**config.mk**
```make
export PLATFORM = ihp-sg13g2
export DESIGN_NAME = gen_stream_reducer_flat
export DESIGN_NICKNAME = d
export VERILOG_FILES = /design/src/rtl/gen_stream_reducer_pkg.sv /design/src/rtl/gen_stream_reducer_if.sv /design/src/rtl/gen_stream_reducer_throttle.sv /design/src/rtl/gen_stream_reducer.sv /design/src/flat_wrapper.sv
export SDC_FILE = /design/constraint.sdc
export NUM_CORES = 1
export LEC_CHECK = 0
export BUFFER_PORTS_ARGS = -buffer_cell sg13g2_buf_2
export CAP_MARGIN = 40
export CORE_UTILIZATION = 40
export DETAILED_ROUTE_END_ITERATION = 10
export GPL_TIMING_DRIVEN = 0
export PLACE_DENSITY_LB_ADDON = 0.15
export SYNTH_ARGS = -nofsm -noshare
export SYNTH_HDL_FRONTEND = slang
export SYNTH_HIERARCHICAL = 1
export SYNTH_SLANG_ARGS = --single-unit
```
**constraint.sdc**
```tcl
create_clock -name _clock -period 2.8 [get_ports _clock]
set_input_delay 0.14 -clock _clock [delete_from_list [all_inputs] [get_ports _clock]]
set_output_delay 0.14 -clock _clock [all_outputs]
set_load 0.03 [all_outputs]
```
**src/rtl/gen_stream_reducer_pkg.sv**
```systemverilog
// Shared types and constants for the generator stream reducer.
package gen_stream_reducer_pkg;

  localparam int GEN_W_DEFAULT = 32;
  localparam int GAP_W         = 4;

  typedef enum logic [1:0] {
    IDLE,
    LAUNCH,
    DRAIN,
    REPORT
  } reducer_state_t;

endpackage

```
**src/rtl/gen_stream_reducer_if.sv**
```systemverilog
// Bundle of the caller-side, generator-side and result signals of the reducer.
interface gen_stream_reducer_if #(
  parameter int W     = gen_stream_reducer_pkg::GEN_W_DEFAULT,
  parameter int ACC_W = 48,
  parameter int CNT_W = 16
);

  // Handshakes: a generator tuple transfers on a cycle where gen__ready and
  // gen__valid are both 1; a result transfers on a cycle where _valid and
  // _ready are both 1, and _valid never drops before that transfer.
  logic                                        _start;
  logic [gen_stream_reducer_pkg::GAP_W-1:0]    ready_gap;
  logic                                        gen__start;
  logic                                        gen__ready;
  logic                                        gen__valid;
  logic                                        gen__done;
  logic [W-1:0]                                gen_0;
  logic [W-1:0]                                gen_1;
  logic                                        _ready;
  logic                                        _valid;
  logic                                        _done;
  logic [CNT_W-1:0]                            _count;
  logic [ACC_W-1:0]                            _sum;
  logic [W-1:0]                                _min;
  logic [W-1:0]                                _max;
  logic                                        _empty;
  gen_stream_reducer_pkg::reducer_state_t      state;

  modport master (
    input  _start, ready_gap, gen__valid, gen__done, gen_0, gen_1, _ready,
    output gen__start, gen__ready, _valid, _done, _count, _sum, _min, _max,
           _empty, state
  );

  modport slave (
    output _start, ready_gap, gen__valid, gen__done, gen_0, gen_1, _ready,
    input  gen__start, gen__ready, _valid, _done, _count, _sum, _min, _max,
           _empty, state
  );

endinterface

```
**src/rtl/gen_stream_reducer_throttle.sv**
```systemverilog
// Gap counter that spaces out accepted tuples; ready_ok tells the FSM whether
// gen__ready may be high in the coming cycle.
module gen_stream_reducer_throttle
  import gen_stream_reducer_pkg::*;
(
  input  logic             clk,
  input  logic             rst,
  input  logic             accept,
  input  logic             load,
  input  logic [GAP_W-1:0] ready_gap,
  output logic             ready_ok
);

  logic [GAP_W-1:0] gap_cnt;
  logic [GAP_W-1:0] gap_next;

  always_comb begin
    gap_next = gap_cnt;
    if (load) begin
      gap_next = '0;
    end else if (accept) begin
      gap_next = ready_gap;
    end else if (gap_cnt != '0) begin
      gap_next = gap_cnt - 1'b1;
    end
  end

  always_ff @(posedge clk) begin
    if (rst) begin
      gap_cnt <= '0;
    end else begin
      gap_cnt <= gap_next;
    end
  end

  // Looking at the next count lets the FSM register gen__ready directly.
  assign ready_ok = (gap_next == '0);

endmodule

```
**src/rtl/gen_stream_reducer.sv**
```systemverilog
// Launches one generator run, drains its tuples with a throttled ready and
// reduces them to count/sum/min/max, offered as a single ready/valid result.
module gen_stream_reducer
  import gen_stream_reducer_pkg::*;
#(
  parameter int W     = GEN_W_DEFAULT,
  parameter int ACC_W = 48,
  parameter int CNT_W = 16
) (
  input logic                  _clock,
  input logic                  _reset,
  gen_stream_reducer_if.master bus
);

  localparam logic [W-1:0] MAX_S = {1'b0, {(W-1){1'b1}}};
  localparam logic [W-1:0] MIN_S = {1'b1, {(W-1){1'b0}}};

  reducer_state_t   state;
  logic             gen_start_q, gen_ready_q, valid_q, done_q, empty_q;
  logic [CNT_W-1:0] count_q;
  logic [ACC_W-1:0] sum_q;
  logic [W-1:0]     min_q, max_q;
  logic [GAP_W-1:0] gap_lat;
  logic             first_drain;
  logic             accept, done_seen, ready_ok;
  logic [W:0]       pair;

  assign accept    = (state == DRAIN) && gen_ready_q && bus.gen__valid;
  // The generator may still show done from its previous run right after launch.
  assign done_seen = (state == DRAIN) && !first_drain && bus.gen__done;
  assign pair      = {bus.gen_0[W-1], bus.gen_0} + {bus.gen_1[W-1], bus.gen_1};

  gen_stream_reducer_throttle u_throttle (
    .clk       (_clock),
    .rst       (_reset),
    .accept    (accept),
    .load      (bus._start),
    .ready_gap (gap_lat),
    .ready_ok  (ready_ok)
  );

  always_ff @(posedge _clock) begin
    if (bus._start) begin
      state       <= LAUNCH;
      gen_start_q <= 1'b1;
      gen_ready_q <= 1'b0;
      valid_q     <= 1'b0;
      done_q      <= 1'b0;
      count_q     <= '0;
      sum_q       <= '0;
      min_q       <= MAX_S;
      max_q       <= MIN_S;
      empty_q     <= 1'b1;
      gap_lat     <= bus.ready_gap;
      first_drain <= 1'b1;
    end else if (_reset) begin
      state       <= IDLE;
      gen_start_q <= 1'b0;
      gen_ready_q <= 1'b0;
      valid_q     <= 1'b0;
      done_q      <= 1'b0;
      count_q     <= '0;
      sum_q       <= '0;
      min_q       <= MAX_S;
      max_q       <= MIN_S;
      empty_q     <= 1'b1;
      gap_lat     <= '0;
      first_drain <= 1'b0;
    end else begin
      gen_start_q <= 1'b0;
      done_q      <= 1'b0;
      case (state)
        IDLE: ;
        LAUNCH: begin
          state       <= DRAIN;
          gen_ready_q <= ready_ok;
          first_drain <= 1'b1;
        end
        DRAIN: begin
          first_drain <= 1'b0;
          if (accept) begin
            if (count_q != {CNT_W{1'b1}}) count_q <= count_q + 1'b1;
            sum_q   <= sum_q + {{(ACC_W-W-1){pair[W]}}, pair};
            if ($signed(bus.gen_0) < $signed(min_q)) min_q <= bus.gen_0;
            if ($signed(bus.gen_0) > $signed(max_q)) max_q <= bus.gen_0;
            empty_q <= 1'b0;
          end
          if (done_seen) begin
            state       <= REPORT;
            gen_ready_q <= 1'b0;
            valid_q     <= 1'b1;
          end else begin
            gen_ready_q <= ready_ok;
          end
        end
        REPORT: begin
          if (bus._ready) begin
            valid_q <= 1'b0;
            done_q  <= 1'b1;
            state   <= IDLE;
          end
        end
        default: state <= IDLE;
      endcase
    end
  end

  assign bus.gen__start = gen_start_q;
  assign bus.gen__ready = gen_ready_q;
  assign bus._valid     = valid_q;
  assign bus._done      = done_q;
  assign bus._count     = count_q;
  assign bus._sum       = sum_q;
  assign bus._min       = min_q;
  assign bus._max       = max_q;
  assign bus._empty     = empty_q;
  assign bus.state      = state;

endmodule
```
**src/flat_wrapper.sv**
```systemverilog
// flat-port wrapper written by rule: the top's interface ports become plain ports
module gen_stream_reducer_flat import gen_stream_reducer_pkg::*;
#(
  parameter int W     = GEN_W_DEFAULT,
  parameter int ACC_W = 48,
  parameter int CNT_W = 16
)
  (_clock, _reset, bus__start, bus_ready_gap, bus_gen__valid, bus_gen__done, bus_gen_0, bus_gen_1, bus__ready, bus_gen__start, bus_gen__ready, bus__valid, bus__done, bus__count, bus__sum, bus__min, bus__max, bus__empty, bus_state);
  gen_stream_reducer_if #(.W(W), .ACC_W(ACC_W), .CNT_W(CNT_W)) bus_i ();
  input logic _clock;
  input logic _reset;
  input wire logic [$bits(bus_i._start)-1:0] bus__start;
  input wire logic [$bits(bus_i.ready_gap)-1:0] bus_ready_gap;
  input wire logic [$bits(bus_i.gen__valid)-1:0] bus_gen__valid;
  input wire logic [$bits(bus_i.gen__done)-1:0] bus_gen__done;
  input wire logic [$bits(bus_i.gen_0)-1:0] bus_gen_0;
  input wire logic [$bits(bus_i.gen_1)-1:0] bus_gen_1;
  input wire logic [$bits(bus_i._ready)-1:0] bus__ready;
  output wire logic [$bits(bus_i.gen__start)-1:0] bus_gen__start;
  output wire logic [$bits(bus_i.gen__ready)-1:0] bus_gen__ready;
  output wire logic [$bits(bus_i._valid)-1:0] bus__valid;
  output wire logic [$bits(bus_i._done)-1:0] bus__done;
  output wire logic [$bits(bus_i._count)-1:0] bus__count;
  output wire logic [$bits(bus_i._sum)-1:0] bus__sum;
  output wire logic [$bits(bus_i._min)-1:0] bus__min;
  output wire logic [$bits(bus_i._max)-1:0] bus__max;
  output wire logic [$bits(bus_i._empty)-1:0] bus__empty;
  output wire logic [$bits(bus_i.state)-1:0] bus_state;
  assign bus_i._start = bus__start;
  assign bus_i.ready_gap = bus_ready_gap;
  assign bus_i.gen__valid = bus_gen__valid;
  assign bus_i.gen__done = bus_gen__done;
  assign bus_i.gen_0 = bus_gen_0;
  assign bus_i.gen_1 = bus_gen_1;
  assign bus_i._ready = bus__ready;
  assign bus_gen__start = bus_i.gen__start;
  assign bus_gen__ready = bus_i.gen__ready;
  assign bus__valid = bus_i._valid;
  assign bus__done = bus_i._done;
  assign bus__count = bus_i._count;
  assign bus__sum = bus_i._sum;
  assign bus__min = bus_i._min;
  assign bus__max = bus_i._max;
  assign bus__empty = bus_i._empty;
  assign bus_state = bus_i.state;
  gen_stream_reducer #(.W(W), .ACC_W(ACC_W), .CNT_W(CNT_W)) u_core (._clock(_clock), ._reset(_reset), .bus(bus_i));
endmodule
```
==> impl_metrics.csv, run 1 <==
group,metric,value,unit
hold_path,min_path_cells,4,
timing,worst_slack,-0.196,ns
clock_network,clkTransAtPathRegs,0.03,ns
clock_network,clk_latency,0.39,ns
detailed_routing,vias,14756,
setup_path,reg2reg_from,"u_core/bus._sum[0]$_SDFFE_PP0P_",
setup_path,critPathKind,"flip-flop to flip-flop",
detailed_routing,drcViolationCount,0,
setup_path,endpoint_kind,"flip-flop",
logic_synthesis,ys_ff_latch,144,
hold_path,min_to,"u_core/bus._min[0]$_SDFFE_PP1P_",
power_and_ir_drop,power_density,207,mW/mm^2
die,std_cell_rows,65,
logic_synthesis,synth-main-ff-cell,"dfrbpq_1",
detailed_routing,dr.pass1.iters,5,
detailed_routing,wl_per_cell,28.5,um
die,die_w,283,um
power_and_ir_drop,leakagePower,2020,nW
timing,hold_violations,0,
clock_network,clock_path_buffers,3,
hold_path,hp-class,"primary input to flip-flop",
placed_design,gp_congestion,0.507,
layout,fin_nets,2503,
detailed_routing,postRouteAntennaNets,0,
timing,worst_pin_slew,0.398,ns
logic_synthesis,avgSynthCellArea,13.1,um^2
timing,drv_fanout,1,
die,fp.dieH,283,um
logic_synthesis,syn_area,0.0245,mm^2
logic_synthesis,yosysWarnings,5,
detailed_routing,drt_iter0_drc,1122,
setup_path,critical_path.max_fanout,5,
setup_path,critPathLaunch,"u_core/bus._sum[0]$_SDFFE_PP0P_",
clock_network,numCtsBuffers,49,
grt,grt_util_all_layers,11.1,%
timing,hold_ws,0.0314,ns
clock_network,h-tree-depth,5,
logic_synthesis,syn_inst,1872,
setup_path,critPathMaxStageDelay,0.20,ns
die,tap_cells,0,
logic_synthesis,synth-seq-area-share,28.7,%
logic_synthesis,synth_top_area_share,28.7,%
grt,antenna_found_initial,0,
timing,setup_viol,18,
setup_path,r2r_slack,-0.20,ns
die,initial_core_util,40.4,%
layout,multi_input_area,0.0149,mm^2
die,fp.dieArea,0.0799,mm^2
placed_design,dp_hpwl,54600,um
timing,min_period,3.00,ns
flow_run,drv_cap,0,
setup_path,rr_endpoint,"u_core/bus._sum[3]$_SDFFE_PP0P_",
clock_network,cts_tree,"done",
timing,skew,0.0144,ns
layout,drive_gt1_share,17.5,%
logic_synthesis,yosys.cell_types.count,39,
clock_network,cts_sinks,144,
clock_network,cts-root-buf,"buf_8",
power_and_ir_drop,ir_drop,0.00854,V
layout,diodes,0,
setup_path,cp-start-kind,"flip-flop",
grt,grt_pass1_vias,14184,
die,coreArea,0.0607,mm^2
setup_path,rr_worst_depth,35,
timing,rsz0062_at_grt,"yes",
timing,fin_tns_setup,-1.64,ns
layout,fill_cells,3767,
timing,final-max-slew-violation-count,0,
detailed_routing,route.final.wire_length,69700,um
layout,area_growth,24.9,%
run_status,violations,"max-fanout violations, negative setup slack",
die,io_pins,209,
detailed_routing,vias_per_cell,6.04,
setup_path,required,3.07,ns
timing,fmax,334,MHz
grt,grt_max_degree,17,
logic_synthesis,synth_top_area_cell,"dfrbpq_1",
setup_path,cpMostUsedCell,"buf_1",
run_status,outcome,"complete, but fails checks",
timing,relSlewSlack,84.1,%
hold_path,holdCritStartpoint,"bus_gen_0[0]",
grt,gr-total-overflow,0,
grt,grt_pass1_wl,101000,um
setup_path,slowest_stage,"dfrbpq_2",
placed_design,numPortBuffers,157,
setup_path,cp.arrival,3.26,ns
timing,fin_crit_sh,107,%
logic_synthesis,yosys-top-cells-area,"dfrbpq_1 29%, nor2_1 5.8%, xnor2_1 5.3%",
layout,seq_area,0.00706,mm^2
[Yosys cell counts, drive strengths merged (50+ instances only)]
cell type    n
nand3       86
a21oi      111
xor2        53
nor2       201
nand2b      67
buf        213
dfrbpq     144
xnor2       90
o21ai      103
inv        101
nor3        67
nand2      148
mux2        50
and2        75
[repair_timing]
item | 4_1_cts | 5_1_grt
pin swaps | 65 | 92
endpoints found under the setup margin | 53 | 56
gates resized for setup | 57 | 56
setup buffers | 85 | 86
hold buffers | 10 | 0
endpoints found under the hold margin | 15 | 0
[where the power goes]
| group | internal [mW] | switching [mW] |
|---|---|---|
| combinational | 0.442 | 0.612 |
| clock | 1.71 | 0.842 |
| sequential | 2.73 | 0.00436 |
| total | 4.88 | 1.46 |
[worst max path at each step]
stage	slack (ns)	endpoint	cells after the start
finish	-0.20	u_core/bus._sum[3]$_SDFFE_PP0P_	35
global route	-0.43	u_core/bus._sum[3]$_SDFFE_PP0P_	35
CTS	-0.05	u_core/bus._sum[2]$_SDFFE_PP0P_	41
detailed placement	-0.85	u_core/bus._sum[44]$_SDFFE_PP0P_	27
global placement	-0.45	u_core/bus._sum[44]$_SDFFE_PP0P_	25
floorplan	0.002	u_core/bus._sum[34]$_SDFFE_PP0P_	22
[registers in the layout (all words and copies together) (netlist names)]
register / cells
u_core/gap_lat: 4
u_core/bus._valid: 1
u_core/bus._empty: 1
u_core/u_throttle/gap_cnt: 4
u_core/bus._max: 32
u_core/bus._min: 32
u_core/first_drain: 1
u_core/bus.gen__ready: 1
u_core/bus._count: 16
u_core/bus._done: 1
u_core/bus.state: 2
u_core/bus._sum: 48
u_core/bus.gen__start: 1
[cell usage in the layout (no fill, tap or decap), types with 52 or more instances in the layout]
cell      netlist  layout
buf_1         115     272
buf_2          44     225
nor2_1        195     192
tiehi           2     144
dfrbpq_1      144     141
nand2_1       141     139
inv_1          99     115
o21ai_1       103     103
xnor2_1        90      90
a21oi_1       100      88
nand3_1        86      86
and2_1         75      75
nand2b_1       67      67
xor2_1         53      53
buf_8          15      52
[logic make-up after synthesis]
logic type,count (synthesis),share of synthesized area [%]
simple gates,875,32.9
other cells,2,0.0591
buf+inv,314,11.3
flops,144,28.7
xor+xnor,143,8.46
mux,50,3.70
compound gates,344,14.9
[cell type report]
cell class,count,area share [%]
clock inverters,16,0.284
plain buffers,200,6.85
tie cells,144,3.41
inverters,101,1.81
clock buffers,49,4.91
multi-input cells,1412,48.5
repair buffers,377,11.2
flip-flops and latches,144,23.0
[worst max-delay path: cells and delay by family (launching register included)]
family          cells  cell delay, ns
flops               1            0.20
xor+xnor            2            0.19
buf+inv            27            1.88
compound gates      3            0.33
simple gates        3            0.28
[routing by layer]
metal | global-route usage [%] | up-vias | routed length, um
Metal5 | 0.0945 | - | 90
Metal4 | 0.839 | 4 | 3770
Metal3 | 17.5 | 523 | 30400
Metal2 | 26.9 | 6796 | 35500
Metal1 | - | 7433 | -
[through the flow]
stage	utilization (%)	total power, mW	cell area, um^2	instances	worst slack (ns)
CTS	49.3	6.30	30000	2385	-0.0494
detailed placement	45.2	3.68	27500	2234	-0.852
global placement	44.5	3.64	27000	2171	-0.447
global route	50.5	6.58	30600	2443	-0.427
finish	50.5	6.34	30600	2443	-0.196
floorplan	-	3.46	25600	2014	0.00182
Power figures use the tool's default switching activity.
==> run 2: changes to the inputs <==
--- a/config.mk
+++ b/config.mk
@@ -7,10 +7,12 @@
 export LEC_CHECK = 0
 export BUFFER_PORTS_ARGS = -buffer_cell sg13g2_buf_2
 export CAP_MARGIN = 40
-export CORE_UTILIZATION = 40
+export CELL_PAD_IN_SITES_DETAIL_PLACEMENT = 1
+export CELL_PAD_IN_SITES_GLOBAL_PLACEMENT = 2
+export CORE_UTILIZATION = 34
 export DETAILED_ROUTE_END_ITERATION = 10
 export GPL_TIMING_DRIVEN = 0
-export PLACE_DENSITY_LB_ADDON = 0.15
+export PLACE_DENSITY = 0.82
 export SYNTH_ARGS = -nofsm -noshare
 export SYNTH_HDL_FRONTEND = slang
 export SYNTH_HIERARCHICAL = 1
==> run 2 against run 1 <==
The flow still finishes with violations (max-fanout violations, negative setup slack); setup slack worse by 0.14 ns; combinational power is 5% higher; global-route usage is 0.52 points lower; first-iteration DRC count is 29% lower; via count is 0.12% higher; sequential share of layout area is 0.19 points lower; wire length is 12% higher; register-to-register slack worse by 0.14 ns; power is 0.90% higher; clock skew is 0.00069 ns higher; largest power group unchanged.
==> impl_metrics.csv, run 2 (same netlist as run 1, synthesis figures left out) <==
group,metric,value,unit
run_status,outcome,"complete, but fails checks",
run_status,violations,"max-fanout violations, negative setup slack",
clock_network,cts_sinks,144,
die,io_pins,209,
grt,grt_pass1_vias,14771,
layout,final_common_cell,"buf_1",
detailed_routing,drcViolationCount,0,
layout,layout.cells.non_filler,2472,
layout,area_growth,25.9,%
setup_path,cp-start-kind,"flip-flop",
die,initial_core_util,34.6,%
timing,rsz0062_at_grt,"yes",
grt,grt_max_degree,17,
power_and_ir_drop,power_density,207,mW/mm^2
setup_path,r2r_slack,-0.33,ns
hold_path,hp-class,"primary input to flip-flop",
die,tap_cells,0,
layout,drive_gt1_share,17.7,%
timing,worst_slack,-0.335,ns
detailed_routing,vias_per_cell,5.98,
flow_run,drv_cap,0,
setup_path,required,3.07,ns
clock_network,clkTransAtPathRegs,0.03,ns
detailed_routing,drt_iter0_drc,794,
placed_design,gp_congestion,0.533,
timing,fin_crit_sh,112,%
clock_network,clock_path_buffers,3,
timing,setup_viol,23,
die,std_cell_rows,70,
grt,gr-total-overflow,0,
placed_design,dp_hpwl,60700,um
placed_design,dp.cells,2234,
clock_network,h-tree-depth,5,
timing,skew,0.0151,ns
setup_path,reg2reg_from,"u_core/bus._sum[0]$_SDFFE_PP0P_",
layout,most-common-layout-cells,"297 x buf_1, 225 x buf_2, 190 x nor2_1",
grt,grt_util_all_layers,10.6,%
detailed_routing,postRouteAntennaNets,0,
layout,fin_nets,2532,
setup_path,critPathKind,"flip-flop to flip-flop",
timing,hold_violations,0,
setup_path,rr_endpoint,"u_core/bus._sum[3]$_SDFFE_PP0P_",
die,coreArea,0.0710,mm^2
clock_network,cts-root-buf,"buf_8",
timing,fin_tns_setup,-2.45,ns
power_and_ir_drop,ir_drop,0.00495,V
clock_network,clk_latency,0.39,ns
setup_path,slowest_stage,"dfrbpq_2",
hold_path,min_to,"u_core/bus._min[20]$_SDFFE_PP1P_",
timing,relSlewSlack,84.8,%
setup_path,endpoint_kind,"flip-flop",
layout,largest_reg_flops,48,
timing,drv_fanout,1,
layout,diodes,0,
die,fp.dieArea,0.0922,mm^2
setup_path,critical_path.max_fanout,6,
grt,antenna_found_initial,0,
timing,fmax,319,MHz
hold_path,min_path_cells,3,
clock_network,cts_tree,"done",
detailed_routing,wl_per_cell,31.6,um
detailed_routing,route.final.wire_length,78000,um
power_and_ir_drop,leakagePower,2420,nW
timing,min_period,3.13,ns
die,fp.dieH,304,um
placed_design,dp_slack,-0.945,ns
detailed_routing,dr.pass1.iters,5,
setup_path,critPathMaxStageDelay,0.21,ns
setup_path,cp.arrival,3.40,ns
setup_path,rr_worst_depth,35,
hold_path,holdCritStartpoint,"bus_gen_0[20]",
clock_network,numCtsBuffers,49,
die,die_w,304,um
detailed_routing,vias,14774,
timing,worst_pin_slew,0.381,ns
grt,grt_pass1_wl,111000,um
layout,fill_cells,5312,
placed_design,numPortBuffers,157,
timing,hold_ws,0.0445,ns
timing,final-max-slew-violation-count,0,
setup_path,cpMostUsedCell,"buf_1",
==> run 2: cell types whose count changed in the layout (fill, tap and decap cells not counted), sizes merged <==
cell         change
buf             +27
dlygate4sd3      +2
==> run 2: how the worst max path moves through the flow <==
stage,from,to,slack [ns],depth (start not counted)
floorplan,u_core/bus._sum[0]$_SDFFE_PP0P_,u_core/bus._sum[34]$_SDFFE_PP0P_,0.002,22
global placement,bus_gen_1[8],u_core/bus._sum[44]$_SDFFE_PP0P_,-0.55,23
detailed placement,bus_gen_0[8],u_core/bus._sum[42]$_SDFFE_PP0P_,-0.95,24
CTS,u_core/bus._sum[0]$_SDFFE_PP0P_,u_core/bus._sum[40]$_SDFFE_PP0P_,-0.10,21
global route,u_core/bus._sum[0]$_SDFFE_PP0P_,u_core/bus._sum[3]$_SDFFE_PP0P_,-0.64,35
finish,u_core/bus._sum[0]$_SDFFE_PP0P_,u_core/bus._sum[3]$_SDFFE_PP0P_,-0.33,35
==> run 2: critical path: cells and delay by family (launching register included) <==
kind | cells | cell delay (ns)
AO/OA/AOI/OAI | 3 | 0.38
buffers and inverters | 27 | 1.90
AND/OR/NAND/NOR | 3 | 0.30
XOR/XNOR | 2 | 0.20
flip-flops | 1 | 0.21
==> run 2: layout make-up <==
cell class / count / area (um^2) / share of cell area, %
repair buffers: 406 / 3670 / 11.9
multi-input cells: 1412 / 14900 / 48.2
flip-flops and latches: 144 / 7060 / 22.8
inverters: 101 / 553 / 1.79
clock buffers: 49 / 1500 / 4.87
tie cells: 144 / 1050 / 3.38
clock inverters: 16 / 87.1 / 0.282
plain buffers: 200 / 2080 / 6.72
==> run 2: report_power, final <==
group          internal, mW  switching (mW)
clock                  1.71           0.857
combinational         0.451           0.643
sequential             2.73         0.00504
==> run 2: metrics by stage <==
stage | util [%] | area, um^2 | power (mW)
2_1_floorplan | - | 25600 | 3.46
3_3_place_gp | 38.0 | 27000 | 3.66
3_5_place_dp | 38.7 | 27500 | 3.71
4_1_cts | 42.2 | 30000 | 6.36
5_1_grt | 43.5 | 30900 | 6.66
6_report | 43.5 | 30900 | 6.40
==> run 2: layer usage <==
| layer | wire length (um) | vias to the layer above | GRT usage (%) | share of wire, % |
|---|---|---|---|---|
| Metal5 | 0 | - | 0 | 0 |
| Metal4 | 2660 | 2 | 0.548 | 3.4 |
| Metal3 | 34600 | 303 | 17.1 | 44 |
| Metal2 | 40800 | 6976 | 25.5 | 52 |
| Metal1 | - | 7493 | - | - |
==> run 2: what timing repair did <==
action / 4_1_cts / 5_1_grt
hold buffers: 12 / 0
endpoints found under the setup margin: 51 / 77
cloned: 0 / 0
gates resized for setup: 61 / 60
pin swaps: 79 / 88
hold endpoints to repair: 18 / 0
setup buffers: 80 / 105
==> run 3: changes to the inputs <==
--- a/config.mk
+++ b/config.mk
@@ -13,6 +13,7 @@
 export DETAILED_ROUTE_END_ITERATION = 10
 export GPL_TIMING_DRIVEN = 0
 export PLACE_DENSITY = 0.82
+export REMOVE_ABC_BUFFERS = 1
 export SYNTH_ARGS = -nofsm -noshare
 export SYNTH_HDL_FRONTEND = slang
 export SYNTH_HIERARCHICAL = 1
==> run 3 against run 2 <==
The run still ends with max-fanout violations, negative setup slack unresolved; flip-flop and latch count unchanged; cell area shrank 5.3%; die area unchanged; setup slack better by 0.26 ns; register-to-register slack better by 0.37 ns; sequential share of layout area increased by 1.3 points; clock power about the same; fmax up 9.1%; cell count fell by 6.0%; critical endpoint is now u_core/bus._sum[44]$_SDFFE_PP0P_.
==> impl_metrics.csv, run 3 (same netlist as run 1, synthesis figures left out) <==
group,metric,value,unit
detailed_routing,wl_per_cell,30.5,um
setup_path,cp_cell_sequence,"buf_2, buf_2, xnor2_1, buf_1, nor3_2, o21ai_1, a21oi_2, buf_1, nor2_1, o21ai_1, a221oi_1, xnor2_1, nor2_1, o21ai_1, nor3_1, nor3_2, and3_2, buf_1, nand4_1, a21o_1, a21oi_2",
power_and_ir_drop,seq_power_share,43.7,%
power_and_ir_drop,ir_drop,0.0104,V
timing,final-max-slew-violation-count,0,
detailed_routing,routedLengthmetal2,37400,um
detailed_routing,wl_metal4,2000,um
timing,rsz0062_at_grt,"yes",
detailed_routing,route.final.wire_length,71000,um
timing,hold_violations,0,
timing,worst_slack,-0.0726,ns
die,std_cell_rows,70,
clock_network,clock_path_buffers,3,
timing,fmax,348,MHz
layout,most-common-layout-cells,"244 x buf_2, 188 x nor2_1, 185 x buf_1",
clock_network,h-tree-depth,5,
power_and_ir_drop,power_density,214,mW/mm^2
detailed_routing,vias_per_cell,6.09,
layout,largest_reg_flops,48,
flow_run,drv_cap,0,
timing,worst_pin_slew,0.394,ns
run_status,violations,"max-fanout violations, negative setup slack",
hold_path,hp-class,"primary input to flip-flop",
clock_network,cts-root-buf,"buf_8",
layout,layout.cells.non_filler,2324,
grt,grt_max_degree,17,
placed_design,dp_hpwl,56000,um
power_and_ir_drop,leakagePower,2520,nW
layout,post-route-util,41.2,%
timing,setup_viol,17,
grt,gr-total-overflow,0,
layout,fin_nets,2384,
power_and_ir_drop,p_sw_share,23.2,%
die,fp.dieArea,0.0922,mm^2
setup_path,critPathMaxStageDelay,0.26,ns
die,coreArea,0.0710,mm^2
detailed_routing,drcViolationCount,0,
layout,diodes,0,
grt,grt_pass1_wl,104000,um
layout,area_growth,19.2,%
timing,hold_ws,0.0376,ns
setup_path,critPathBufInv,5,
power_and_ir_drop,finalPower,6.26,mW
detailed_routing,postRouteAntennaNets,0,
layout,final_common_cell,"buf_2",
clock_network,clkTransAtPathRegs,0.03,ns
setup_path,required,3.06,ns
die,initial_core_util,34.6,%
timing,drv_fanout,1,
setup_path,slowest_stage,"and3_2",
clock_network,clk_latency,0.39,ns
die,tap_cells,0,
timing,skew,0.0116,ns
power_and_ir_drop,p_comb_share,15.3,%
setup_path,cp.arrival,3.14,ns
timing,relSlewSlack,84.3,%
detailed_routing,vias,14148,
power_and_ir_drop,pwr-share-clk,41.0,%
power_and_ir_drop,switchingPower,1.45,mW
setup_path,crit_family,"compound AO/OA/AOI/OAI gates",
die,io_pins,209,
placed_design,gp_congestion,0.523,
clock_network,cts_sinks,144,
clock_network,numCtsBuffers,49,
setup_path,critPathKind,"primary input to flip-flop",
detailed_routing,dr.pass1.iters,4,
setup_path,critical_path.max_fanout,8,
timing,min_period,2.87,ns
placed_design,numPortBuffers,208,
detailed_routing,drt_iter0_drc,903,
detailed_routing,metal3_length,31500,um
clock_network,cts_tree,"done",
grt,grt_util_all_layers,9.69,%
grt,antenna_found_initial,0,
run_status,outcome,"complete, but fails checks",
die,die_w,304,um
grt,grt_pass1_vias,14194,
setup_path,cp-start-kind,"primary input",
die,fp.dieH,304,um
timing,fin_crit_sh,103,%
layout,drive_gt1_share,17.6,%
placed_design,dp.cells,2109,
power_and_ir_drop,p_int,4.80,mW
setup_path,endpoint_kind,"flip-flop",
[run 3: path summary, 6_finish.rpt]
check | cells after the start | slack [ns] | end | startpoint
min reg2reg | 1 | 0.31 | u_core/bus._empty$_SDFFE_PP1P_ | u_core/bus._empty$_SDFFE_PP1P_
max reg2reg | 18 | 0.04 | u_core/bus._sum[44]$_SDFFE_PP0P_ | u_core/bus._sum[0]$_SDFFE_PP0P_
min | 3 | 0.04 | u_core/bus._min[4]$_SDFFE_PP1P_ | bus_gen_0[4]
max | 21 | -0.07 | u_core/bus._sum[44]$_SDFFE_PP0P_ | bus_gen_0[6]
[run 3: tightest hold or removal path: cells and delay by family]
family        cells  cell delay (ns)
simple gates      2             0.13
buf+inv           1             0.12
[run 3: power by group through the flow]
stage / sequential (mW) / clock [mW] / combinational, mW
after floorplan: 2.76 / 0 / 0.546
after global placement: 2.76 / 0 / 0.784
after detailed placement: 2.76 / 0 / 0.837
after CTS: 2.73 / 2.61 / 0.879
after global routing: 2.73 / 2.71 / 1.06
final: 2.73 / 2.57 / 0.959
[run 3: per-layer routing]
layer,up-vias,GRT usage (%),share of wire [%]
Metal1,7196,-,-
Metal5,-,0,0.013
Metal3,306,15.8,44
Metal2,6644,23.5,53
Metal4,2,0.203,2.8
[run 3: per-stage QoR]
stage	setup TNS [ns]	setup WS (ns)	instance area, um^2
floorplan	-13.81	-0.319	23400
global placement	-265.75	-3.02	25200
detailed placement	-39.98	-1.42	26000
CTS	0	0.00242	28200
global route	-5.14	-0.272	29300
finish	-0.684	-0.0726	29300
[run 3: area by class of cell]
cell class / instances / area [um^2]
fill: 5301 / 41700
sequential: 144 / 7060
clock buffer: 49 / 1500
multi-input combinational: 1412 / 14900
clock inverter: 16 / 87.1
tie: 144 / 1050
timing repair buffer: 458 / 4120
inverter: 101 / 553
[run 3: repair_timing]
item | CTS | global route
endpoints found under the setup margin | 58 | 61
pin swaps | 35 | 98
setup buffers | 48 | 100
gates resized for setup | 32 | 79
hold buffers | 7 | 0
hold endpoints to repair | 14 | 0
